The PDK used here is ASAP7 with modified .lib files: the timing, capacitance and power values were changed, while the .lef, .gds and wire RC files are unchanged. All results below are for the modified .lib, and differ from what the original PDK gives.

==> config.mk <==
export PLATFORM = asap7
export DESIGN_NAME = uart_transmitter
export DESIGN_NICKNAME = d
export VERILOG_FILES = /design/src/rtl/uart_transmitter.sv
export SDC_FILE = /design/constraint.sdc
export NUM_CORES = 1
export LEC_CHECK = 0
export BC_NLDM_LIB_FILES = /design/modified/asap7sc7p5t_AO_RVT_FF_nldm_211120.lib /design/modified/asap7sc7p5t_INVBUF_RVT_FF_nldm_220122.lib /design/modified/asap7sc7p5t_OA_RVT_FF_nldm_211120.lib /design/modified/asap7sc7p5t_SIMPLE_RVT_FF_nldm_211120.lib /design/modified/asap7sc7p5t_SEQ_RVT_FF_nldm_220123.lib
export BUFFER_PORTS_ARGS = -buffer_cell BUFx4_ASAP7_75t_R
export CORE_UTILIZATION = 49
export CORNER = BC
export CTS_CLUSTER_SIZE = 25
export DETAILED_ROUTE_END_ITERATION = 8
export GPL_TIMING_DRIVEN = 0
export HOLD_SLACK_MARGIN = 6.0
export PLACE_DENSITY = 0.68
export RECOVER_POWER = 50
export SYNTH_ARGS = -nofsm -noshare
export SYNTH_HDL_FRONTEND = slang
export SYNTH_SLANG_ARGS = --single-unit
==> constraint.sdc <==
# times in ps, capacitances in fF
create_clock -name clk -period 260 [get_ports clk]
set_input_delay 13 -clock clk [delete_from_list [all_inputs] [get_ports clk]]
set_output_delay 13 -clock clk [all_outputs]
set_load 0.5 [all_outputs]
==> src/rtl/uart_transmitter.sv <==
// Purpose: 8N1 UART transmitter with a byte FIFO in front of an LSB-first serialiser.
// Latency: a byte accepted at edge N by an idle, empty block drives the start bit after edge N+2.
// Backpressure: tx_ready = !full; tx_valid while full is ignored and the producer holds the byte.
module uart_transmitter #(
    parameter int WAIT_CYCLES = 234,
    parameter int FIFO_DEPTH  = 4,
    parameter int STOP_BITS   = 1
) (
    input  logic       clk,
    input  logic       btn,
    input  logic [7:0] tx_data,
    input  logic       tx_valid,
    output logic       tx_ready,
    output logic       uart_tx,
    output logic       tx_busy
);

    localparam int CW = $clog2(WAIT_CYCLES);
    localparam int AW = $clog2(FIFO_DEPTH);

    typedef enum logic [1:0] {
        IDLE  = 2'd0,
        START = 2'd1,
        DATA  = 2'd2,
        STOP  = 2'd3
    } state_t;

    state_t        state;
    logic [CW-1:0] cyc_cnt;
    logic [2:0]    bit_idx;
    logic [7:0]    shift_reg;

    logic [7:0]    fifo_mem [FIFO_DEPTH];
    logic [AW:0]   wr_ptr;
    logic [AW:0]   rd_ptr;
    logic          fifo_empty;
    logic          fifo_full;
    logic          push;
    logic          pop;
    logic [7:0]    fifo_head;
    logic          bit_end;
    logic          stop_done;

    // The extra pointer MSB separates full (MSBs differ) from empty (pointers equal).
    assign fifo_empty = (wr_ptr == rd_ptr);
    assign fifo_full  = (wr_ptr[AW] != rd_ptr[AW]) && (wr_ptr[AW-1:0] == rd_ptr[AW-1:0]);
    assign fifo_head  = fifo_mem[rd_ptr[AW-1:0]];
    assign tx_ready   = !fifo_full;
    assign push       = tx_valid && !fifo_full;

    // Last clock of the current bit period, and last clock of the final stop bit.
    assign bit_end    = (cyc_cnt == CW'(WAIT_CYCLES - 1));
    assign stop_done  = bit_end && (bit_idx == 3'(STOP_BITS - 1));

    // The serialiser takes the head byte when idle, or straight out of the last stop bit
    // so consecutive frames have no idle gap between them.
    assign pop = !fifo_empty && ((state == IDLE) || ((state == STOP) && stop_done));

    // Storage array: written on an accepted handshake, contents need no reset.
    always_ff @(posedge clk) begin
        if (push) begin
            fifo_mem[wr_ptr[AW-1:0]] <= tx_data;
        end
    end

    // Pointer update; push and pop in one clock both advance, leaving occupancy unchanged.
    always_ff @(posedge clk or negedge btn) begin
        if (!btn) begin
            wr_ptr <= '0;
            rd_ptr <= '0;
        end else begin
            if (push) begin
                wr_ptr <= wr_ptr + 1'b1;
            end
            if (pop) begin
                rd_ptr <= rd_ptr + 1'b1;
            end
        end
    end

    // Frame FSM; uart_tx and tx_busy are registered from the current state, so the line
    // lags the state by one clock and every bit lasts exactly WAIT_CYCLES clocks.
    always_ff @(posedge clk or negedge btn) begin
        if (!btn) begin
            state     <= IDLE;
            cyc_cnt   <= '0;
            bit_idx   <= '0;
            shift_reg <= '0;
            uart_tx   <= 1'b1;
            tx_busy   <= 1'b0;
        end else begin
            tx_busy <= (state != IDLE) || !fifo_empty;
            case (state)
                IDLE: begin
                    uart_tx <= 1'b1;
                    if (pop) begin
                        shift_reg <= fifo_head;
                        state     <= START;
                        cyc_cnt   <= '0;
                        bit_idx   <= '0;
                    end
                end
                START: begin
                    uart_tx <= 1'b0;
                    if (bit_end) begin
                        cyc_cnt <= '0;
                        bit_idx <= '0;
                        state   <= DATA;
                    end else begin
                        cyc_cnt <= cyc_cnt + CW'(1);
                    end
                end
                DATA: begin
                    uart_tx <= shift_reg[0];
                    if (bit_end) begin
                        cyc_cnt   <= '0;
                        shift_reg <= {1'b0, shift_reg[7:1]};
                        if (bit_idx == 3'd7) begin
                            bit_idx <= '0;
                            state   <= STOP;
                        end else begin
                            bit_idx <= bit_idx + 3'd1;
                        end
                    end else begin
                        cyc_cnt <= cyc_cnt + CW'(1);
                    end
                end
                STOP: begin
                    uart_tx <= 1'b1;
                    if (bit_end) begin
                        cyc_cnt <= '0;
                        if (stop_done) begin
                            bit_idx <= '0;
                            if (pop) begin
                                shift_reg <= fifo_head;
                                state     <= START;
                            end else begin
                                state <= IDLE;
                            end
                        end else begin
                            bit_idx <= bit_idx + 3'd1;
                        end
                    end else begin
                        cyc_cnt <= cyc_cnt + CW'(1);
                    end
                end
                default: begin
                    state   <= IDLE;
                    uart_tx <= 1'b1;
                end
            endcase
        end
    end

endmodule

==> asap7_excerpts/config.mk <==
# Some lines of asap7/config.mk
# A value set with ?= is a default, which the design's own settings replace.
export DONT_USE_CELLS          = *x1p*_ASAP7* *xp*_ASAP7*
export DONT_USE_CELLS          += SDF* ICG*
export IO_PLACER_H             ?= M4
export IO_PLACER_V             ?= M5
export MIN_ROUTING_LAYER       ?= M2
export MIN_CLK_ROUTING_LAYER   ?= M4
export MAX_ROUTING_LAYER       ?= M7
==> asap7_excerpts/tech.lef <==
# Some lines of asap7/lef/asap7_tech_1x_201209.lef
LAYER M1
  TYPE ROUTING ;
  DIRECTION VERTICAL ;
  PITCH 0.036 ;
  WIDTH 0.018 ;
END M1
LAYER M2
  TYPE ROUTING ;
  DIRECTION HORIZONTAL ;
  WIDTH 0.018 ;
  PITCH 0.045 0.036 ;
END M2
LAYER M3
  TYPE ROUTING ;
  DIRECTION VERTICAL ;
  PITCH 0.036 ;
  WIDTH 0.018 ;
END M3
LAYER M4
  TYPE ROUTING ;
  DIRECTION HORIZONTAL ;
  PITCH 0.048 ;
  WIDTH 0.024 ;
END M4
LAYER M5
  TYPE ROUTING ;
  DIRECTION VERTICAL ;
  PITCH 0.048 ;
  WIDTH 0.024 ;
END M5
LAYER M6
  TYPE ROUTING ;
  DIRECTION HORIZONTAL ;
  PITCH 0.064 ;
  WIDTH 0.032 ;
END M6
LAYER M7
  TYPE ROUTING ;
  DIRECTION VERTICAL ;
  PITCH 0.064 ;
  WIDTH 0.032 ;
  TYPE ROUTING ;
  DIRECTION VERTICAL ;
END M7
# Some lines of asap7/lef/asap7sc7p5t_28_R_1x_220121a.lef
SITE asap7sc7p5t
  CLASS CORE ;
  SIZE 0.054 BY 0.270 ;
END asap7sc7p5t
==> asap7_excerpts/setRC.tcl <==
# Some lines of asap7/setRC.tcl
# kohm/um and fF/um, for estimates until the routed wires are extracted.
set_layer_rc -layer M2 -resistance 4.62311E-02 -capacitance 1.84542E-01
set_layer_rc -layer M3 -resistance 3.63251E-02 -capacitance 1.53955E-01
set_layer_rc -layer M4 -resistance 2.03083E-02 -capacitance 1.89434E-01
set_layer_rc -layer M5 -resistance 1.93005E-02 -capacitance 1.71593E-01
set_layer_rc -layer M6 -resistance 1.18619E-02 -capacitance 1.76146E-01
set_layer_rc -layer M7 -resistance 1.25311E-02 -capacitance 1.47030E-01
set_wire_rc -signal -resistance 3.23151E-02 -capacitance 1.73323E-01
set_wire_rc -clock -resistance 5.13971E-02 -capacitance 1.44549E-01
==> asap7_excerpts/modified/cells.lib <==
/* Modified .lib (not the original ASAP7 values) */
/* Excerpt of the modified library that the flow read. Cells: for some kinds of gate, the type with
   the most total area after synthesis (run 1). It also covers part of the worst setup path after
   synthesis (run 1). Delay tables are given for some arcs of that path, cut to the rows and columns
   near its slews and loads. Further tables are examples, with their first few index points only.
   All files have the units and conditions of the first. Other cells, attributes and tables are
   omitted. */
/* /design/modified/asap7sc7p5t_AO_RVT_FF_nldm_211120.lib (modified) */
library (asap7sc7p5t_AO_RVT_FF_nldm_211120) {
  delay_model : table_lookup;
  capacitive_load_unit (1,ff);
  leakage_power_unit : "1pW";
  time_unit : "1ps";
  voltage_unit : "1V";
  nom_voltage : 0.77;
  lu_table_template (delay_template_7x7_x1) {
    variable_1 : input_net_transition;
    variable_2 : total_output_net_capacitance;
  }
  power_lut_template (power_template_7x7_x1) {
    variable_1 : input_transition_time;
    variable_2 : total_output_net_capacitance;
  }
  cell (AO21x1_ASAP7_75t_R) {
    area : 0.08748;
    leakage_power () {
      value : 130.404;
    }
    pin (Y) {
      direction : output;
      function : "(A1 * A2) + (B)";
      timing () {
        related_pin : "A1";
        timing_sense : positive_unate;
        timing_type : combinational;
        cell_rise (delay_template_7x7_x1) {
          index_1 ("5, 10, 20");
          index_2 ("0.72, 1.44, 2.88");
          values ( \
            "8.61385, 10.2029, 13.0492", \
            "9.22719, 10.8188, 13.6613", \
            "10.2427, 11.8635, 14.7362" \
          );
        }
      }
      internal_power () {
        related_pin : "B";
        when : "(!A1 * !A2)";
        rise_power (power_template_7x7_x1) {
          index_1 ("5, 10, 20");
          index_2 ("0.72, 1.44, 2.88");
          values ( \
            "0.105879, 0.11086, 0.115179", \
            "0.100795, 0.104893, 0.109364", \
            "0.097818, 0.101533, 0.106255" \
          );
        }
      }
    }
    pin (A1) {
      direction : input;
      capacitance : 0.446406;
      rise_capacitance : 0.446406;
      fall_capacitance : 0.44035;
    }
    pin (A2) {
      direction : input;
      capacitance : 0.456605;
      rise_capacitance : 0.456605;
      fall_capacitance : 0.456481;
    }
    pin (B) {
      direction : input;
      capacitance : 0.456813;
      rise_capacitance : 0.451309;
      fall_capacitance : 0.456813;
    }
  }
}
/* /design/modified/asap7sc7p5t_INVBUF_RVT_FF_nldm_220122.lib (modified) */
library (asap7sc7p5t_INVBUF_RVT_FF_nldm_211120) {
  lu_table_template (delay_template_7x7_x1) {
    variable_1 : input_net_transition;
    variable_2 : total_output_net_capacitance;
  }
  cell (BUFx3_ASAP7_75t_R) {
    area : 0.08748;
    leakage_power () {
      value : 216.572;
    }
    pin (Y) {
      direction : output;
      function : "A";
    }
    pin (A) {
      direction : input;
      capacitance : 0.485459;
      rise_capacitance : 0.485356;
      fall_capacitance : 0.485459;
    }
  }
  cell (BUFx6f_ASAP7_75t_R) {
    area : 0.1458;
    pin (Y) {
      direction : output;
      function : "A";
      timing () {
        related_pin : "A";
        timing_sense : positive_unate;
        timing_type : combinational;
        cell_rise (delay_template_7x7_x1) {
          index_1 ("5, 10, 20, 40");
          index_2 ("5.76, 11.52, 23.04");
          values ( \
            "16.2267, 19.9279, 26.7259", \
            "18.2011, 21.8702, 28.6654", \
            "21.4201, 25.1051, 31.9415", \
            "25.8567, 29.6341, 36.4681" \
          );
        }
      }
    }
    pin (A) {
      direction : input;
      capacitance : 0.933212;
      rise_capacitance : 0.933212;
      fall_capacitance : 0.930734;
    }
  }
  cell (INVx1_ASAP7_75t_R) {
    area : 0.04374;
    leakage_power () {
      value : 48.9243;
    }
    pin (Y) {
      direction : output;
      function : "!A";
      timing () {
        related_pin : "A";
        timing_sense : negative_unate;
        timing_type : combinational;
        cell_rise (delay_template_7x7_x1) {
          index_1 ("5, 10, 20");
          index_2 ("0.72, 1.44");
          values ( \
            "3.7066, 5.11599", \
            "4.76141, 6.31614", \
            "6.25416, 8.31931" \
          );
        }
      }
    }
    pin (A) {
      direction : input;
      capacitance : 0.656367;
      rise_capacitance : 0.656331;
      fall_capacitance : 0.656367;
    }
  }
}
/* /design/modified/asap7sc7p5t_OA_RVT_FF_nldm_211120.lib (modified) */
library (asap7sc7p5t_OA_RVT_FF_nldm_211120) {
  lu_table_template (delay_template_7x7_x1) {
    variable_1 : input_net_transition;
    variable_2 : total_output_net_capacitance;
  }
  power_lut_template (power_template_7x7_x1) {
    variable_1 : input_transition_time;
    variable_2 : total_output_net_capacitance;
  }
  cell (OA21x2_ASAP7_75t_R) {
    area : 0.10206;
    leakage_power () {
      value : 211.923;
    }
    pin (Y) {
      direction : output;
      function : "(A1 * B) + (A2 * B)";
      internal_power () {
        related_pin : "B";
        when : "(!A1 * A2)";
        rise_power (power_template_7x7_x1) {
          index_1 ("5, 10");
          index_2 ("1.44, 2.88, 5.76");
          values ( \
            "0.240999, 0.252152, 0.26458", \
            "0.23445, 0.244863, 0.257952" \
          );
        }
      }
    }
    pin (A1) {
      direction : input;
      capacitance : 0.630724;
      rise_capacitance : 0.622322;
      fall_capacitance : 0.630724;
    }
    pin (A2) {
      direction : input;
      capacitance : 0.66146;
      rise_capacitance : 0.66146;
      fall_capacitance : 0.661389;
    }
    pin (B) {
      direction : input;
      capacitance : 0.649047;
      rise_capacitance : 0.649047;
      fall_capacitance : 0.641837;
    }
  }
  cell (OAI21x1_ASAP7_75t_R) {
    area : 0.11664;
    pin (Y) {
      direction : output;
      function : "(!A1 * !A2) + (!B)";
      timing () {
        related_pin : "A1";
        timing_sense : negative_unate;
        timing_type : combinational;
        cell_rise (delay_template_7x7_x1) {
          index_1 ("20, 40");
          index_2 ("0.72, 1.44, 2.88");
          values ( \
            "15.1345, 18.1669, 23.3448", \
            "19.5757, 23.52, 30.1657" \
          );
        }
      }
    }
    pin (A1) {
      direction : input;
      capacitance : 1.26399;
      rise_capacitance : 1.26399;
      fall_capacitance : 1.24942;
    }
    pin (A2) {
      direction : input;
      capacitance : 1.1005;
      rise_capacitance : 1.09916;
      fall_capacitance : 1.1005;
    }
    pin (B) {
      direction : input;
      capacitance : 1.40647;
      rise_capacitance : 1.40584;
      fall_capacitance : 1.40647;
    }
  }
}
/* /design/modified/asap7sc7p5t_SIMPLE_RVT_FF_nldm_211120.lib (modified) */
library (asap7sc7p5t_SIMPLE_RVT_FF_nldm_250407) {
  lu_table_template (delay_template_7x7) {
    variable_1 : input_net_transition;
    variable_2 : total_output_net_capacitance;
  }
  cell (AND2x2_ASAP7_75t_R) {
    area : 0.08748;
    cell_leakage_power : 137.084;
    leakage_power () {
      value : 137.084;
    }
    pin (Y) {
      direction : output;
      function : "(A * B)";
    }
    pin (A) {
      direction : input;
      capacitance : 0.520285;
      rise_capacitance : 0.520285;
      fall_capacitance : 0.509897;
    }
    pin (B) {
      direction : input;
      capacitance : 0.53085;
      rise_capacitance : 0.530048;
      fall_capacitance : 0.53085;
    }
  }
  cell (AND5x2_ASAP7_75t_R) {
    area : 0.2916;
    pin (Y) {
      direction : output;
      function : "(A * B * C * D * E)";
      timing () {
        related_pin : "D";
        timing_sense : positive_unate;
        timing_type : combinational;
        cell_rise (delay_template_7x7) {
          index_1 ("5, 10");
          index_2 ("5.76, 11.52");
          values ( \
            "42.4863, 53.2899", \
            "43.6974, 54.492" \
          );
        }
      }
    }
    pin (A) {
      direction : input;
      capacitance : 0.9997;
      rise_capacitance : 0.996618;
      fall_capacitance : 0.9997;
    }
    pin (B) {
      direction : input;
      capacitance : 0.955512;
      rise_capacitance : 0.955512;
      fall_capacitance : 0.926983;
    }
    pin (C) {
      direction : input;
      capacitance : 0.984759;
      rise_capacitance : 0.984759;
      fall_capacitance : 0.955981;
    }
    pin (D) {
      direction : input;
      capacitance : 0.954123;
      rise_capacitance : 0.954123;
      fall_capacitance : 0.92207;
    }
    pin (E) {
      direction : input;
      capacitance : 0.94334;
      rise_capacitance : 0.94334;
      fall_capacitance : 0.911253;
    }
  }
  cell (NAND2x1_ASAP7_75t_R) {
    area : 0.08748;
    cell_leakage_power : 157.729;
    leakage_power () {
      value : 157.729;
    }
    pin (Y) {
      direction : output;
      function : "(!A) + (!B)";
      timing () {
        related_pin : "A";
        timing_sense : negative_unate;
        timing_type : combinational;
        cell_rise (delay_template_7x7) {
          index_1 ("5, 10, 20");
          index_2 ("0.72, 1.44, 2.88");
          values ( \
            "9.69368, 12.1965, 17.0616", \
            "11.7425, 14.2603, 19.1585", \
            "15.3679, 18.3636, 23.455" \
          );
        }
      }
    }
    pin (A) {
      direction : input;
      capacitance : 0.841604;
      rise_capacitance : 0.841604;
      fall_capacitance : 0.815342;
    }
    pin (B) {
      direction : input;
      capacitance : 0.842829;
      rise_capacitance : 0.841573;
      fall_capacitance : 0.842829;
    }
  }
  cell (NOR2x1_ASAP7_75t_R) {
    area : 0.08748;
    cell_leakage_power : 47.2491;
    leakage_power () {
      value : 47.2491;
    }
    pin (Y) {
      direction : output;
      function : "(!A * !B)";
    }
    pin (A) {
      direction : input;
      capacitance : 0.81708;
      rise_capacitance : 0.789563;
      fall_capacitance : 0.81708;
    }
    pin (B) {
      direction : input;
      capacitance : 0.828143;
      rise_capacitance : 0.828143;
      fall_capacitance : 0.826673;
    }
  }
  cell (NOR2x2_ASAP7_75t_R) {
    area : 0.1458;
    pin (Y) {
      direction : output;
      function : "(!A * !B)";
      timing () {
        related_pin : "A";
        timing_sense : negative_unate;
        timing_type : combinational;
        cell_fall (delay_template_7x7) {
          index_1 ("10, 20");
          index_2 ("2.88, 5.76, 11.52");
          values ( \
            "13.3438, 17.8712, 26.7203", \
            "16.926, 21.9543, 30.8692" \
          );
        }
      }
    }
    pin (A) {
      direction : input;
      capacitance : 1.58123;
      rise_capacitance : 1.52909;
      fall_capacitance : 1.58123;
    }
    pin (B) {
      direction : input;
      capacitance : 1.66993;
      rise_capacitance : 1.66993;
      fall_capacitance : 1.66677;
    }
  }
  cell (OR4x1_ASAP7_75t_R) {
    area : 0.10206;
    cell_leakage_power : 120.873;
    leakage_power () {
      value : 120.873;
    }
    pin (Y) {
      direction : output;
      function : "(A) + (B) + (C) + (D)";
      timing () {
        related_pin : "A";
        timing_sense : positive_unate;
        timing_type : combinational;
        cell_rise (delay_template_7x7) {
          index_1 ("5, 10");
          index_2 ("0.72, 1.44");
          values ( \
            "7.55183, 9.11107", \
            "8.63085, 10.192" \
          );
        }
      }
    }
    pin (A) {
      direction : input;
      capacitance : 0.663499;
      rise_capacitance : 0.663499;
      fall_capacitance : 0.661934;
    }
    pin (B) {
      direction : input;
      capacitance : 0.619781;
      rise_capacitance : 0.608165;
      fall_capacitance : 0.619781;
    }
    pin (C) {
      direction : input;
      capacitance : 0.618457;
      rise_capacitance : 0.605663;
      fall_capacitance : 0.618457;
    }
    pin (D) {
      direction : input;
      capacitance : 0.636747;
      rise_capacitance : 0.622837;
      fall_capacitance : 0.636747;
    }
  }
  cell (TIEHIx1_ASAP7_75t_R) {
    area : 0.04374;
    cell_leakage_power : 1.65186;
    leakage_power () {
      value : 1.65186;
    }
    pin (H) {
      direction : output;
      function : "1";
    }
  }
  cell (XNOR2x2_ASAP7_75t_R) {
    area : 0.16038;
    cell_leakage_power : 203.762;
    leakage_power () {
      value : 203.762;
    }
    pin (Y) {
      direction : output;
      function : "(A * B) + (!A * !B)";
      timing () {
        related_pin : "A";
        timing_sense : non_unate;
        timing_type : combinational;
        cell_rise (delay_template_7x7) {
          index_1 ("5, 10, 20");
          index_2 ("1.44, 2.88, 5.76");
          values ( \
            "19.0765, 21.1625, 24.9076", \
            "20.1394, 22.2304, 25.9718", \
            "21.9999, 24.0882, 27.8392" \
          );
        }
      }
    }
    pin (A) {
      direction : input;
      capacitance : 0.984838;
      rise_capacitance : 0.979005;
      fall_capacitance : 0.984838;
    }
    pin (B) {
      direction : input;
      capacitance : 0.923049;
      rise_capacitance : 0.923049;
      fall_capacitance : 0.835577;
    }
  }
}
/* /design/modified/asap7sc7p5t_SEQ_RVT_FF_nldm_220123.lib (modified) */
library (asap7sc7p5t_SEQ_RVT_FF_nldm_220123) {
  lu_table_template (delay_template_7x7) {
    variable_1 : input_net_transition;
    variable_2 : total_output_net_capacitance;
  }
  power_lut_template (passive_power_template_7x1) {
    variable_1 : input_transition_time;
  }
  cell (DFFASRHQNx1_ASAP7_75t_R) {
    area : 0.37908;
    leakage_power () {
      value : 356.555;
    }
    pin (QN) {
      direction : output;
      function : "IQN";
      timing () {
        related_pin : "CLK";
        timing_sense : non_unate;
        timing_type : rising_edge;
        cell_rise (delay_template_7x7) {
          index_1 ("5, 10, 20");
          index_2 ("0.72, 1.44");
          values ( \
            "46.1799, 50.5947", \
            "48.0738, 52.5012", \
            "51.4585, 55.8865" \
          );
        }
      }
    }
    pin (CLK) {
      direction : input;
      capacitance : 0.488057;
      rise_capacitance : 0.488057;
      fall_capacitance : 0.487869;
      internal_power () {
        when : "(!D * !RESETN * !SETN * !QN)";
        rise_power (passive_power_template_7x1) {
          index_1 ("5, 10, 20");
          values ( \
            "0.29436, 0.290101, 0.285975" \
          );
        }
      }
    }
    pin (D) {
      direction : input;
      capacitance : 0.604726;
      rise_capacitance : 0.604726;
      fall_capacitance : 0.601896;
    }
    pin (RESETN) {
      direction : input;
      capacitance : 0.778822;
      rise_capacitance : 0.778822;
      fall_capacitance : 0.776294;
    }
    pin (SETN) {
      direction : input;
      capacitance : 1.12953;
      rise_capacitance : 1.12725;
      fall_capacitance : 1.12953;
    }
    ff (IQN,IQNN) {
      clear : "!SETN";
      clocked_on : "CLK";
      next_state : "!D";
      preset : "!RESETN";
    }
  }
}
Results with the modified .lib:
# Yosys cells after proc, flatten, opt, wreduce, memory -nomap -nowiden
# Memory sizes are Yosys's and may differ from the RTL's.
# Index checks and enable logic that the tools add are counted.
dict set report word_totals {
  regBits 29
  latchBits 0
  mem_bits_rw 32
  rom_bits 0
  in_bits 11
  output_inout_bits 3
  wordCells 71
  mem_count 1
}
dict set report classes {
  n_addsub 4
  multipliers 0
  n_div 0
  magnitude_cmp 0
  n_eq_ne 14
  shifts 0
  mux 26
  bitwise 0
  reduce_logical 18
}
# name depth width rd rd_clocked_by_memory_dff write_ports line_no
set mem_list {}
lappend mem_list {fifo_mem 4 8 1 0 1 33} ;# logic [7:0] fifo_mem [FIFO_DEPTH];
# operator n
set op_table {}
lappend op_table {{two-way mux 8 bit} 6}
lappend op_table {{case mux 8 bit (3 select lines)} 1}
lappend op_table {{two-way mux 3 bit} 6}
lappend op_table {{case mux 8 bit (2 select lines)} 1}
lappend op_table {{two-way mux 2 bit} 6}
lappend op_table {{!= test 2 bit, second input constant} 6}
lappend op_table {{case mux 3 bit (4 select lines)} 1}
lappend op_table {{adder 3 x 1 -> 3 bit, second input constant} 3}
lappend op_table {{adder 8 x 1 -> 8 bit, second input constant} 1}
lappend op_table {{equality test 8 bit, second input constant} 1}
lappend op_table {{case mux 2 bit (4 select lines)} 1}
lappend op_table {{AND reduction 4 bit} 2}
lappend op_table {{AND reduction 6 bit} 1}
lappend op_table {{logical AND 1 bit} 5}
lappend op_table {{equality test 2 bit, second input constant} 2}
lappend op_table {{equality test 3 bit} 1}
lappend op_table {{equality test 3 bit, second input constant} 1}
lappend op_table {{zero test 3 bit} 1}
lappend op_table {{two-way mux 1 bit} 3}
lappend op_table {{case mux 1 bit (3 select lines)} 1}
lappend op_table {{nonzero test 3 bit} 1}
lappend op_table {{OR reduction 3 bit} 1}
lappend op_table {{equality test 2 x 1 -> 1 bit, second input constant} 1}
lappend op_table {{equality test 2 bit} 1}
lappend op_table {{other kinds (6)} 8}

# Longest topological paths before layout
# Gate-level depths: netlist (run 1).
dict set report logic_depth {
  word_depth 9
  depth_mapped 8
  depth_no_buf 6
}

# Worst setup path before layout (run 1)
# OpenSTA, ideal clock, no wires.
dict set report synth_timing {
  path_kind {reg-to-reg}
  from {reg cyc_cnt[1]}
  to {reg shift_reg[0]}
  setup_ps 20.1
  arrival_ps 218.5
  setup_slack_ps 21.4
  stages_incl_launch_ff 8
  path_buffers 2
  path_cell_list {DFFASRHQNx1 -> BUFx6f -> AND2x4 -> AND5x2 -> OA211x2 -> BUFx6f -> NOR2x2 -> OAI21x1}
}
dict set report synth_via {
  elab_chain_len 9
}
# item line_no
set synth_rtl {}
lappend synth_rtl {{start: declaration} 29} ;# logic [CW-1:0] cyc_cnt;
lappend synth_rtl {{start signal: assignment} 110} ;# cyc_cnt <= cyc_cnt + CW'(1);
lappend synth_rtl {{start signal: assignment} 125} ;# cyc_cnt <= cyc_cnt + CW'(1);
lappend synth_rtl {{start signal: assignment} 144} ;# cyc_cnt <= cyc_cnt + CW'(1);
lappend synth_rtl {{equality test 8 bit (*)} 52} ;# assign bit_end = (cyc_cnt == CW'(WAIT_CYCLES - 1));
lappend synth_rtl {{logical AND 1 bit} 53} ;# assign stop_done = bit_end && (bit_idx == 3'(STOP_BITS - 1));
lappend synth_rtl {{logical AND 1 bit} 57} ;# assign pop = !fifo_empty && ((state == IDLE) || ((state == STOP) && stop_done));
lappend synth_rtl {{logical OR 1 bit} 57}
lappend synth_rtl {{logical AND 1 bit} 57}
lappend synth_rtl {{two-way mux 8 bit (3 in a row)} --}
lappend synth_rtl {{case mux 8 bit (3 select lines)} --}
lappend synth_rtl {{end signal: assignment} 97} ;# shift_reg <= fifo_head;
lappend synth_rtl {{end signal: assignment} 117} ;# shift_reg <= {1'b0, shift_reg[7:1]};
lappend synth_rtl {{end signal: assignment} 135} ;# shift_reg <= fifo_head;
lappend synth_rtl {{end: declaration} 31} ;# logic [7:0] shift_reg;
# Mark *: on every way between the ends. The rest lies on a longest branch, timed or not. The select of a mux whose other input is x is not followed.
# A chain may end at the register's enable or synchronous reset.

# Worst setup path after layout (run 1)
dict set report layout_timing {
  from {reg rd_ptr[0]}
  to {reg wr_ptr[2]}
}
dict set report layout_via {
  elab_chain_len 4
}
# item line_no
set layout_rtl {}
lappend layout_rtl {{start: declaration} 35} ;# logic [AW:0] rd_ptr;
lappend layout_rtl {{start signal: assignment} 76} ;# rd_ptr <= rd_ptr + 1'b1;
lappend layout_rtl {{equality test 2 bit} 46} ;# assign fifo_full = (wr_ptr[AW] != rd_ptr[AW]) && (wr_ptr[AW-1:0] == rd_ptr[AW-1:0]);
lappend layout_rtl {{logical AND 1 bit} 46}
lappend layout_rtl {{zero test 1 bit} 49} ;# assign push = tx_valid && !fifo_full;
lappend layout_rtl {{logical AND 1 bit} 49}
lappend layout_rtl {{end signal: assignment} 73} ;# wr_ptr <= wr_ptr + 1'b1;
lappend layout_rtl {{end: declaration} 34} ;# logic [AW:0] wr_ptr;
# Every way passes these cells.

# The excerpt's cells in the synthesized netlist (run 1)
# lib_cell n area_um2
set synth_cells_by_type {}
lappend synth_cells_by_type {DFFASRHQNx1 29 10.993}
lappend synth_cells_by_type {AO21x1 36 3.149}
lappend synth_cells_by_type {OA21x2 25 2.552}
lappend synth_cells_by_type {OAI21x1 19 2.216}
lappend synth_cells_by_type {NAND2x1 22 1.925}
lappend synth_cells_by_type {AND2x2 21 1.837}
lappend synth_cells_by_type {NOR2x1 20 1.750}
lappend synth_cells_by_type {XNOR2x2 6 0.962}
lappend synth_cells_by_type {BUFx3 10 0.875}
lappend synth_cells_by_type {OR4x1 8 0.816}
lappend synth_cells_by_type {INVx1 16 0.700}
lappend synth_cells_by_type {BUFx6f 3 0.437}
lappend synth_cells_by_type {AND5x2 1 0.292}
lappend synth_cells_by_type {NOR2x2 2 0.292}
lappend synth_cells_by_type {TIEHIx1 1 0.044}
lappend synth_cells_by_type {{other types (21)} 90 16.592}
lappend synth_cells_by_type {total 309 45.431}

# Worst setup path after synthesis (run 1), arc by arc
# OpenSTA, ideal clock, no wires.
dict set report synth_launch {
  path_kind {reg-to-reg}
  launch_clock_arrival_ps 0.0
}
# lib_cell pins edges input_transition_ps fanout load_cap_fF cell_delay_ps out_arrival_ps
set synth_path_arcs {}
lappend synth_path_arcs {DFFASRHQNx1 CLK->QN rise->rise 0.0 1 0.93 45.6 45.6}
lappend synth_path_arcs {BUFx6f A->Y rise->rise 18.7 7 5.98 21.1 66.7}
lappend synth_path_arcs {AND2x4 A->Y rise->rise 12.1 1 0.95 16.4 83.2}
lappend synth_path_arcs {AND5x2 D->Y rise->rise 7.5 7 5.08 41.8 125.0}
lappend synth_path_arcs {OA211x2 A2->Y rise->rise 27.1 1 0.93 30.4 155.4}
lappend synth_path_arcs {BUFx6f A->Y rise->rise 11.7 9 6.39 19.1 174.6}
lappend synth_path_arcs {NOR2x2 A->Y rise->fall 12.4 8 10.00 25.4 199.9}
lappend synth_path_arcs {OAI21x1 A1->Y fall->rise 38.5 1 0.60 18.6 218.5}
dict set report synth_capture {
  arrival_ps 218.5
  t_required_ps 239.9
  setup_slack_ps 21.4
}

Results with the modified .lib:
==> impl_metrics.env, run 1 <==
export IMPL_status="finished, final reports clean"
export IMPL_hold_violations=0
export IMPL_dp_cells=420
export IMPL_syn_area_um2=45.4
export IMPL_synth_avg_cell_area_um2=0.147
export IMPL_p_leak_nw=56.5
export IMPL_ys_flop_type="DFFHQNx1"
export IMPL_p_per_area_nw_per_um2=24000
export IMPL_diodes=0
export IMPL_synthArstFlopShare_pct=47.5
export IMPL_worst_ep_required_time_ps=299
export IMPL_die_h_um=11.6
export IMPL_layout_min_cycle_time_ps=252
export IMPL_rows=35
export IMPL_clk_path_buf_depth=2
export IMPL_cts_tree="built"
export IMPL_worstReg2RegStart="rd_ptr[0]$_DFFE_PN0P_"
export IMPL_seq_area_frac_synth_pct=44.7
export IMPL_nets=400
export IMPL_track_usage_pct=7.20
export IMPL_dieArea_um2=135
export IMPL_startpoint_type="flip-flop"
export IMPL_setup_slack_ps=7.95
export IMPL_clock_sinks=61
export IMPL_r2r_end="wr_ptr[2]$_DFFE_PN0P_"
export IMPL_route_detailed_drc=0
export IMPL_maxSlewHeadroom_pct=62.8
export IMPL_grt_overflow_total=0
export IMPL_slew_viol_final=0
export IMPL_irDropWorstVdd_v=0.00477
export IMPL_syn_to_final_growth_pct=19.3
export IMPL_grt_max_degree=30
export IMPL_post_dp_cell_area_um2=50.0
export IMPL_portBuffers=13
export IMPL_critPathKind="flip-flop to flip-flop"
export IMPL_grt_pass1_wl_mm=1.28
export IMPL_cts_buffers=9
export IMPL_finalSetupTns_ps=0
export IMPL_setup_viol=0
export IMPL_viasPerCell=6.34
export IMPL_ys_ff_latch=61
export IMPL_r2r_setup_slack_ps=8
export IMPL_fmax_ghz=3.97
export IMPL_synth_warnings=1
export IMPL_rsz0062_at_grt="false"
export IMPL_clk_latency_ps=55
export IMPL_postCtsSetupBuffers=0
export IMPL_arrival_ps=291
export IMPL_cts_root_buf="BUFx2"
export IMPL_yosys_cell_types_count=36
export IMPL_fp_dieW_um=11.6
export IMPL_end_kind="flip-flop"
export IMPL_ios=14
export IMPL_wl_per_cell_um=1.57
export IMPL_first_iter_violations=73
export IMPL_drt_first_pass_iters=3
export IMPL_drive_above_1_share_pct=41.0
export IMPL_period_share_pct=96.9
export IMPL_dr_total_vias=2934
export IMPL_coreArea_um2=90.3
export IMPL_floorplan_initialDensity_pct=50.3
export IMPL_fin_skew_ps=4.58
export IMPL_clkTransAtPathRegs_ps=30
export IMPL_drt_wl_total_um=729
export IMPL_tightest_slew_ps=119
export IMPL_path_max_fanout=10
export IMPL_finalPower_mw=1.30
export IMPL_hp_class="primary input to asynchronous set/reset pin"
export IMPL_cts_max_level=3
export IMPL_rr_worst_depth=6
export IMPL_drv_cap=0
export IMPL_dpl_hpwl_um=513
export IMPL_place_congestion=0.521
export IMPL_fin_cells=463
export IMPL_grt_pass1_vias=2860
export IMPL_synthCells=309
export IMPL_fin_area_um2=54.2
export IMPL_largest_reg_flops=32
export IMPL_drtAntennaViolNets=0
export IMPL_post_place_ws_ps=7.72
==> logic make-up (layout without fill, tap and decap cells) <==
logic type                Yosys count  after routing  share of synthesized area [%]
and+or+nand+nor                   102            102                           22.0
AOI/OAI and AO/OA                  94             94                           22.4
DFF                                61             61                           44.7
buffers and inverters              39             95                           6.48
xor gates and xnor gates           12             12                           4.24
other                               1             29                         0.0963
==> where the power goes <==
group,switching [mW],internal [mW]
clock network,0.126,0.202
logic,0.181,0.305
registers,0.0560,0.433
total,0.363,0.940
==> synthesized netlist by cell type (2+ instances only) <==
cell | number | area (um^2)
AND2x2 | 21 | 1.84
AND3x1 | 6 | 0.525
AND4x1 | 3 | 0.306
AO21x1 | 36 | 3.15
AO222x2 | 7 | 1.22
AOI21x1 | 2 | 0.233
BUFx2 | 6 | 0.437
BUFx3 | 10 | 0.875
BUFx4f | 2 | 0.233
BUFx6f | 3 | 0.437
DFFASRHQNx1 | 29 | 11.0
DFFHQNx1 | 32 | 9.33
INVx1 | 16 | 0.700
NAND2x1 | 22 | 1.92
NAND3x2 | 2 | 0.583
NOR2x1 | 20 | 1.75
NOR2x2 | 2 | 0.292
OA211x2 | 2 | 0.233
OA21x2 | 25 | 2.55
OAI21x1 | 19 | 2.22
OR3x1 | 7 | 0.612
OR3x2 | 6 | 0.612
OR4x1 | 8 | 0.816
XNOR2x2 | 6 | 0.962
XOR2x2 | 6 | 0.962
==> through the flow <==
step	util (%)	hold WS, ps
after detailed placement	55.4	25.4
after CTS	59.7	6.36
after floorplan	-	-19.2
final	60.0	18.9
after global placement	55.4	25.5
after global routing	60.0	17.1
==> layout make-up <==
class / instances / area [um^2]
Fill cell: 478 / 36.1
Tap cell: 70 / 2.04
Tie cell: 29 / 1.27
Clock buffer: 13 / 1.85
Clock inverter: 2 / 0.146
Sequential cell: 61 / 20.3
Inverter: 17 / 0.758
Timing Repair Buffer: 41 / 3.37
Multi-Input combinational cell: 208 / 22.2
Buffer: 22 / 2.26
==> critical path, cell delays in order (launching register included) <==
cell	delay (ps)
DFFASRHQNx1	53
BUFx3	24
XOR2x2	27
OA31x2	44
NAND3x2	27
BUFx4f	33
XOR2x2	25
==> how the worst max path moves through the flow <==
stage                     depth (start not counted)  slack (ps)                   start                  endpoint
after detailed placement                          7           8  cyc_cnt[1]$_DFFE_PN0P_  shift_reg[1]$_DFFE_PN0P_
after global placement                            7           7  cyc_cnt[1]$_DFFE_PN0P_  shift_reg[5]$_DFFE_PN0P_
after floorplan                                   7          21  cyc_cnt[1]$_DFFE_PN0P_  shift_reg[0]$_DFFE_PN0P_
after global routing                              7         0.3  cyc_cnt[0]$_DFFE_PN0P_  shift_reg[2]$_DFFE_PN0P_
final                                             6           8   rd_ptr[0]$_DFFE_PN0P_     wr_ptr[2]$_DFFE_PN0P_
after CTS                                         7           1  cyc_cnt[1]$_DFFE_PN0P_  shift_reg[1]$_DFFE_PN0P_
==> layer usage <==
layer | global-route usage (%) | vias to the layer above | wire length, um
M7 | 0 | - | 0
M6 | 0 | 0 | 0
M5 | 2.08 | 0 | 16
M4 | 2.19 | 16 | 34
M3 | 14.7 | 101 | 370
M2 | 16.2 | 1625 | 308
M1 | - | 1192 | -
==> what timing repair did <==
action,4_1_cts,5_1_grt
hold endpoints to repair,61,4
resized for setup,0,4
hold buffers,26,2
setup endpoints to repair,1,12
pin swaps,1,9
==> cells in the final DEF (no fill, tap or decap), types with 16 or more instances in the layout <==
master | Yosys | final
AND2x2 | 21 | 20
AO21x1 | 36 | 36
BUFx2 | 6 | 42
DFFASRHQNx1 | 29 | 29
DFFHQNx1 | 32 | 32
INVx1 | 16 | 16
NAND2x1 | 22 | 22
NOR2x1 | 20 | 20
OA21x2 | 25 | 25
OAI21x1 | 19 | 19
TIEHIx1 | 1 | 29
(Power assumes the default switching activity.)
==> run 2, diff against run 1 <==
--- a/config.mk
+++ b/config.mk
@@ -7,14 +7,14 @@
 export LEC_CHECK = 0
 export BC_NLDM_LIB_FILES = /design/modified/asap7sc7p5t_AO_RVT_FF_nldm_211120.lib /design/modified/asap7sc7p5t_INVBUF_RVT_FF_nldm_220122.lib /design/modified/asap7sc7p5t_OA_RVT_FF_nldm_211120.lib /design/modified/asap7sc7p5t_SIMPLE_RVT_FF_nldm_211120.lib /design/modified/asap7sc7p5t_SEQ_RVT_FF_nldm_220123.lib
 export BUFFER_PORTS_ARGS = -buffer_cell BUFx4_ASAP7_75t_R
-export CORE_UTILIZATION = 49
+export CORE_UTILIZATION = 35
 export CORNER = BC
 export CTS_CLUSTER_SIZE = 25
 export DETAILED_ROUTE_END_ITERATION = 8
 export GPL_TIMING_DRIVEN = 0
 export HOLD_SLACK_MARGIN = 6.0
-export PLACE_DENSITY = 0.68
 export RECOVER_POWER = 50
+export SLEW_MARGIN = 20
 export SYNTH_ARGS = -nofsm -noshare
 export SYNTH_HDL_FRONTEND = slang
 export SYNTH_SLANG_ARGS = --single-unit
Results with the modified .lib:
==> impl_metrics.env, run 2 (synthesis gave the netlist of run 1 again) <==
export IMPL_status="finished, final reports clean"
export IMPL_p_leak_nw=56.3
export IMPL_first_iter_violations=43
export IMPL_n_fill_cell=634
export IMPL_crit_family="buffers and inverters"
export IMPL_worst_ep_required_time_ps=309
export IMPL_critPathBufInv=4
export IMPL_dpl_hpwl_um=533
export IMPL_clk_latency_ps=58
export IMPL_dieArea_um2=179
export IMPL_nets=406
export IMPL_startpoint_type="flip-flop"
export IMPL_coreArea_um2=126
export IMPL_tightest_slew_ps=122
export IMPL_dr_total_vias=2903
export IMPL_die_h_um=13.4
export IMPL_post_dp_cell_area_um2=50.4
export IMPL_cts_buffers=9
export IMPL_p_per_area_nw_per_um2=23000
export IMPL_viasPerCell=6.02
export IMPL_finalSetupTns_ps=0
export IMPL_slowest_stage="DFFASRHQNx1"
export IMPL_route_detailed_drc=0
export IMPL_layout_min_cycle_time_ps=251
export IMPL_critPathMostFrequentCell="BUFx3"
export IMPL_fin_area_um2=54.4
export IMPL_fmax_ghz=3.99
export IMPL_grt_max_degree=30
export IMPL_m4_length_um=37
export IMPL_syn_to_final_growth_pct=19.8
export IMPL_cts_root_buf="BUFx4"
export IMPL_finalPower_mw=1.25
export IMPL_hold_violations=0
export IMPL_clkTransAtPathRegs_ps=19
export IMPL_track_usage_pct=5.67
export IMPL_grt_pass1_wl_mm=1.30
export IMPL_arrival_ps=300
export IMPL_place_congestion=0.529
export IMPL_end_kind="flip-flop"
export IMPL_floorplan_initialDensity_pct=36.2
export IMPL_drive_above_1_share_pct=42.0
export IMPL_post_place_ws_ps=5.37
export IMPL_path_max_fanout=10
export IMPL_drv_cap=0
export IMPL_wl_per_cell_um=1.57
export IMPL_hp_class="primary input to asynchronous set/reset pin"
export IMPL_irDropWorstVdd_v=0.00524
export IMPL_grt_overflow_total=0
export IMPL_final_common_cell="BUFx2"
export IMPL_fin_skew_ps=3.74
export IMPL_period_share_pct=96.5
export IMPL_slew_viol_final=0
export IMPL_whs_ps=5.90
export IMPL_critPathKind="flip-flop to flip-flop"
export IMPL_setup_viol=0
export IMPL_fp_dieW_um=13.4
export IMPL_clk_path_buf_depth=2
export IMPL_ios=14
export IMPL_wl_m2_um=332
export IMPL_cts_tree="built"
export IMPL_diodes=0
export IMPL_drt_first_pass_iters=3
export IMPL_rows=41
export IMPL_cts_max_level=3
export IMPL_slowest_delay_ps=49
export IMPL_clock_sinks=61
export IMPL_setup_slack_ps=9.07
export IMPL_drt_wl_total_um=758
export IMPL_route_m3_wl_um=365
export IMPL_cp_cell_sequence="BUFx3, XOR2x2, OA31x2, AND3x1, BUFx3, BUFx4f, AO21x1, BUFx2"
export IMPL_layout_common_cells="BUFx2 (37), AO21x1 (36), DFFHQNx1 (32)"
export IMPL_grt_pass1_vias=2840
export IMPL_maxSlewHeadroom_pct=61.9
export IMPL_drtAntennaViolNets=0
export IMPL_largest_reg_flops=32
export IMPL_portBuffers=13
## run 2: routing by layer
metal  GRT usage (%)  share of wire [%]  up-vias
M4              1.96                4.9       19
M2              12.8                 44     1611
M6                 0                  0        0
M1                 -                  -     1204
M3              10.7                 48       69
M7                 0                  0        -
M5              2.49                3.0        0
## run 2: worst paths after layout
path | startpoint | endpoint | slack, ps | cells past startpoint
worst max-delay path | wr_ptr[0]$_DFFE_PN0P_ | fifo_mem[0][1]$_DFFE_PP_ | 9 | 8
worst min-delay path | btn | wr_ptr[2]$_DFFE_PN0P_ | 6 | 3
worst max register to register | wr_ptr[0]$_DFFE_PN0P_ | fifo_mem[0][1]$_DFFE_PP_ | 9 | 8
worst min register to register | shift_reg[5]$_DFFE_PN0P_ | shift_reg[5]$_DFFE_PN0P_ | 51 | 2
max in group asynchronous | btn | uart_tx$_DFF_PN1_ | 193 | 3
min in group clk | tx_data[2] | fifo_mem[3][2]$_DFFE_PP_ | 16 | 4
## run 2: what timing repair did
| item | in CTS | in global routing |
|---|---|---|
| setup buffers | 0 | 3 |
| endpoints found under the hold margin | 62 | 0 |
| setup endpoints to repair | 0 | 15 |
| resized for setup | 0 | 3 |
| hold buffers | 32 | 0 |
## run 2: cell type report
cell class / instances / area, um^2 / share of cell area (%)
Timing Repair Buffer: 48 / 3.92 / 7.20
Inverter: 17 / 0.758 / 1.39
Clock inverter: 6 / 0.481 / 0.884
Sequential cell: 61 / 20.3 / 37.3
Multi-Input combinational cell: 208 / 22.1 / 40.6
Tie cell: 29 / 1.27 / 2.33
Tap cell: 82 / 2.39 / 4.39
Buffer: 21 / 2.14 / 3.94
Clock buffer: 10 / 1.04 / 1.90
## run 2: metrics by stage
stage / cells / util (%)
finish: 482 / 43.4
global route: 482 / 43.4
CTS: 480 / 43.2
detailed placement: 432 / 40.1
global placement: 432 / 40.1
floorplan: 337 / -
## run 2: worst register-to-register path, delay by kind of cell, from the launching register on
kind                      cells  stage delay [ps]
buffers and inverters         4               87
DFF                           1               49
AOI/OAI and AO/OA             2               54
xor gates and xnor gates      1               28
and+or+nand+nor               1               25
## run 2: power by group
| group | internal, mW | switching, mW |
|---|---|---|
| Combinational | 0.322 | 0.185 |
| Sequential | 0.433 | 0.0554 |
| Clock | 0.117 | 0.137 |
| Total | 0.873 | 0.378 |
==> run 3, diff against run 2 <==
--- a/config.mk
+++ b/config.mk
@@ -7,12 +7,13 @@
 export LEC_CHECK = 0
 export BC_NLDM_LIB_FILES = /design/modified/asap7sc7p5t_AO_RVT_FF_nldm_211120.lib /design/modified/asap7sc7p5t_INVBUF_RVT_FF_nldm_220122.lib /design/modified/asap7sc7p5t_OA_RVT_FF_nldm_211120.lib /design/modified/asap7sc7p5t_SIMPLE_RVT_FF_nldm_211120.lib /design/modified/asap7sc7p5t_SEQ_RVT_FF_nldm_220123.lib
 export BUFFER_PORTS_ARGS = -buffer_cell BUFx4_ASAP7_75t_R
-export CORE_UTILIZATION = 35
+export CORE_UTILIZATION = 30
 export CORNER = BC
 export CTS_CLUSTER_SIZE = 25
 export DETAILED_ROUTE_END_ITERATION = 8
 export GPL_TIMING_DRIVEN = 0
 export HOLD_SLACK_MARGIN = 6.0
+export PLACE_DENSITY = 0.47
 export RECOVER_POWER = 50
 export SLEW_MARGIN = 20
 export SYNTH_ARGS = -nofsm -noshare
Results with the modified .lib:
==> impl_metrics.env, run 3 (synthesis gave the netlist of run 1 again) <==
export IMPL_fin_skew_ps=3.33
export IMPL_slew_viol_final=0
export IMPL_dp_cells=440
export IMPL_clkTransAtPathRegs_ps=21
export IMPL_drt_first_pass_iters=3
export IMPL_clock_sinks=61
export IMPL_path_max_fanout=9
export IMPL_dr_total_vias=2883
export IMPL_hold_violations=0
export IMPL_fin_cells=484
export IMPL_period_share_pct=96.5
export IMPL_post_dp_cell_area_um2=50.6
export IMPL_combPwrFrac_pct=38.1
export IMPL_grt_pass1_wl_mm=1.40
export IMPL_setup_slack_ps=9.03
export IMPL_portBuffers=13
export IMPL_cts_buffers=9
export IMPL_arrival_ps=291
export IMPL_finalSetupTns_ps=0
export IMPL_layout_common_cells="AO21x1 (36), BUFx2 (35), DFFHQNx1 (32)"
export IMPL_clk_path_buf_depth=2
export IMPL_dieArea_um2=205
export IMPL_drtAntennaViolNets=0
export IMPL_grt_busiest_layer="M2"
export IMPL_grt_overflow_total=0
export IMPL_irDropWorstVdd_v=0.00404
export IMPL_place_congestion=0.530
export IMPL_drv_cap=0
export IMPL_pwr_share_seq_pct=37.9
export IMPL_grt_max_degree=30
export IMPL_viasPerCell=5.96
export IMPL_cts_max_level=3
export IMPL_clockPowerShare_pct=24.1
export IMPL_critPathKind="flip-flop to flip-flop"
export IMPL_setup_viol=0
export IMPL_syn_to_final_growth_pct=20.3
export IMPL_fmax_ghz=3.98
export IMPL_wl_per_cell_um=1.68
export IMPL_floorplan_initialDensity_pct=30.5
export IMPL_p_per_area_nw_per_um2=23600
export IMPL_fp_dieW_um=14.3
export IMPL_route_detailed_drc=0
export IMPL_track_usage_pct=5.34
export IMPL_end_kind="flip-flop"
export IMPL_diodes=0
export IMPL_status="finished, final reports clean"
export IMPL_fin_area_um2=54.6
export IMPL_p_leak_nw=56.1
export IMPL_p_int_mw=0.911
export IMPL_nets=401
export IMPL_power_switching_share_pct=29.4
export IMPL_maxSlewHeadroom_pct=63.0
export IMPL_grt_use_m2_pct=12.3
export IMPL_p_sw_mw=0.379
export IMPL_cts_tree="built"
export IMPL_largest_reg_flops=32
export IMPL_worst_ep_required_time_ps=300
export IMPL_multi_input_area_um2=22.2
export IMPL_whs_ps=18.6
export IMPL_rows=45
export IMPL_globalRoutem4Util_pct=1.70
export IMPL_drive_above_1_share_pct=41.1
export IMPL_drt_wl_total_um=812
export IMPL_clk_latency_ps=58
export IMPL_startpoint_type="flip-flop"
export IMPL_final_util_pct=36.7
export IMPL_final_common_cell="AO21x1"
export IMPL_first_iter_violations=38
export IMPL_rsz0062_at_grt="false"
export IMPL_post_place_ws_ps=4.05
export IMPL_cts_root_buf="BUFx4"
export IMPL_grtUsagem3_pct=9.88
export IMPL_hp_class="primary input to flip-flop"
export IMPL_tightest_slew_ps=118
export IMPL_ios=14
export IMPL_dpl_hpwl_um=575
export IMPL_finalPower_mw=1.29
export IMPL_grt_pass1_vias=2846
export IMPL_coreArea_um2=149
export IMPL_regArea_um2=20.3
export IMPL_layout_min_cycle_time_ps=251
export IMPL_die_h_um=14.3
export IMPL_n_fill_cell=732
run 3: cell count changes in the layout (fill, tap and decap cells not counted), moves of 2 or more:
cell / change
BUFx3: -3
BUFx2: -2
INVx4: -2
INVx5: +2
run 3: worst paths after layout:
check	startpoint	endpoint	slack (ps)	cells past startpoint
setup / recovery	cyc_cnt[0]$_DFFE_PN0P_	shift_reg[1]$_DFFE_PN0P_	9	7
hold / removal	tx_data[6]	fifo_mem[2][6]$_DFFE_PP_	19	5
setup reg to reg	cyc_cnt[0]$_DFFE_PN0P_	shift_reg[1]$_DFFE_PN0P_	9	7
hold reg to reg	shift_reg[1]$_DFFE_PN0P_	shift_reg[1]$_DFFE_PN0P_	51	2
max in group asynchronous	btn	uart_tx$_DFF_PN1_	183	4
min in group asynchronous	btn	cyc_cnt[3]$_DFFE_PN0P_	19	4
run 3: timing repair:
item,4_1_cts,5_1_grt
pin swaps,1,11
resized for setup,0,3
endpoints found under the hold margin,62,0
hold buffers,29,0
endpoints found under the setup margin,1,11
setup buffers,0,1
run 3: area by class of cell:
class	instances	area share [%]
clock buffer	11	2.70
tap	90	4.80
multi-input combinational	208	40.6
tie	29	2.32
clock inverter	4	0.694
inverter	17	1.39
timing repair buffer	43	6.46
buffer	21	3.84
sequential	61	37.2
run 3: power groups by stage:
stage                     Combinational [mW]  Sequential [mW]  Clock [mW]
after detailed placement               0.480            0.500           0
after global placement                 0.477            0.499           0
final                                  0.491            0.488       0.311
after CTS                              0.494            0.489       0.317
after floorplan                        0.432            0.493           0
after global routing                   0.518            0.495       0.327
run 3: layer usage:
layer,share of wire (%),wire length (um)
M2,46,371
M3,47,382
M4,4.2,34
M5,3.0,24
M6,0,0
M7,0,0
run 3: critical path, cell delays in order, from the launching register on:
cell	delay (ps)
DFFASRHQNx1	50
BUFx3	26
INVx1	9
AND5x2	45
OA211x2	33
BUFx6f	20
NOR2x2	27
OAI21x1	21
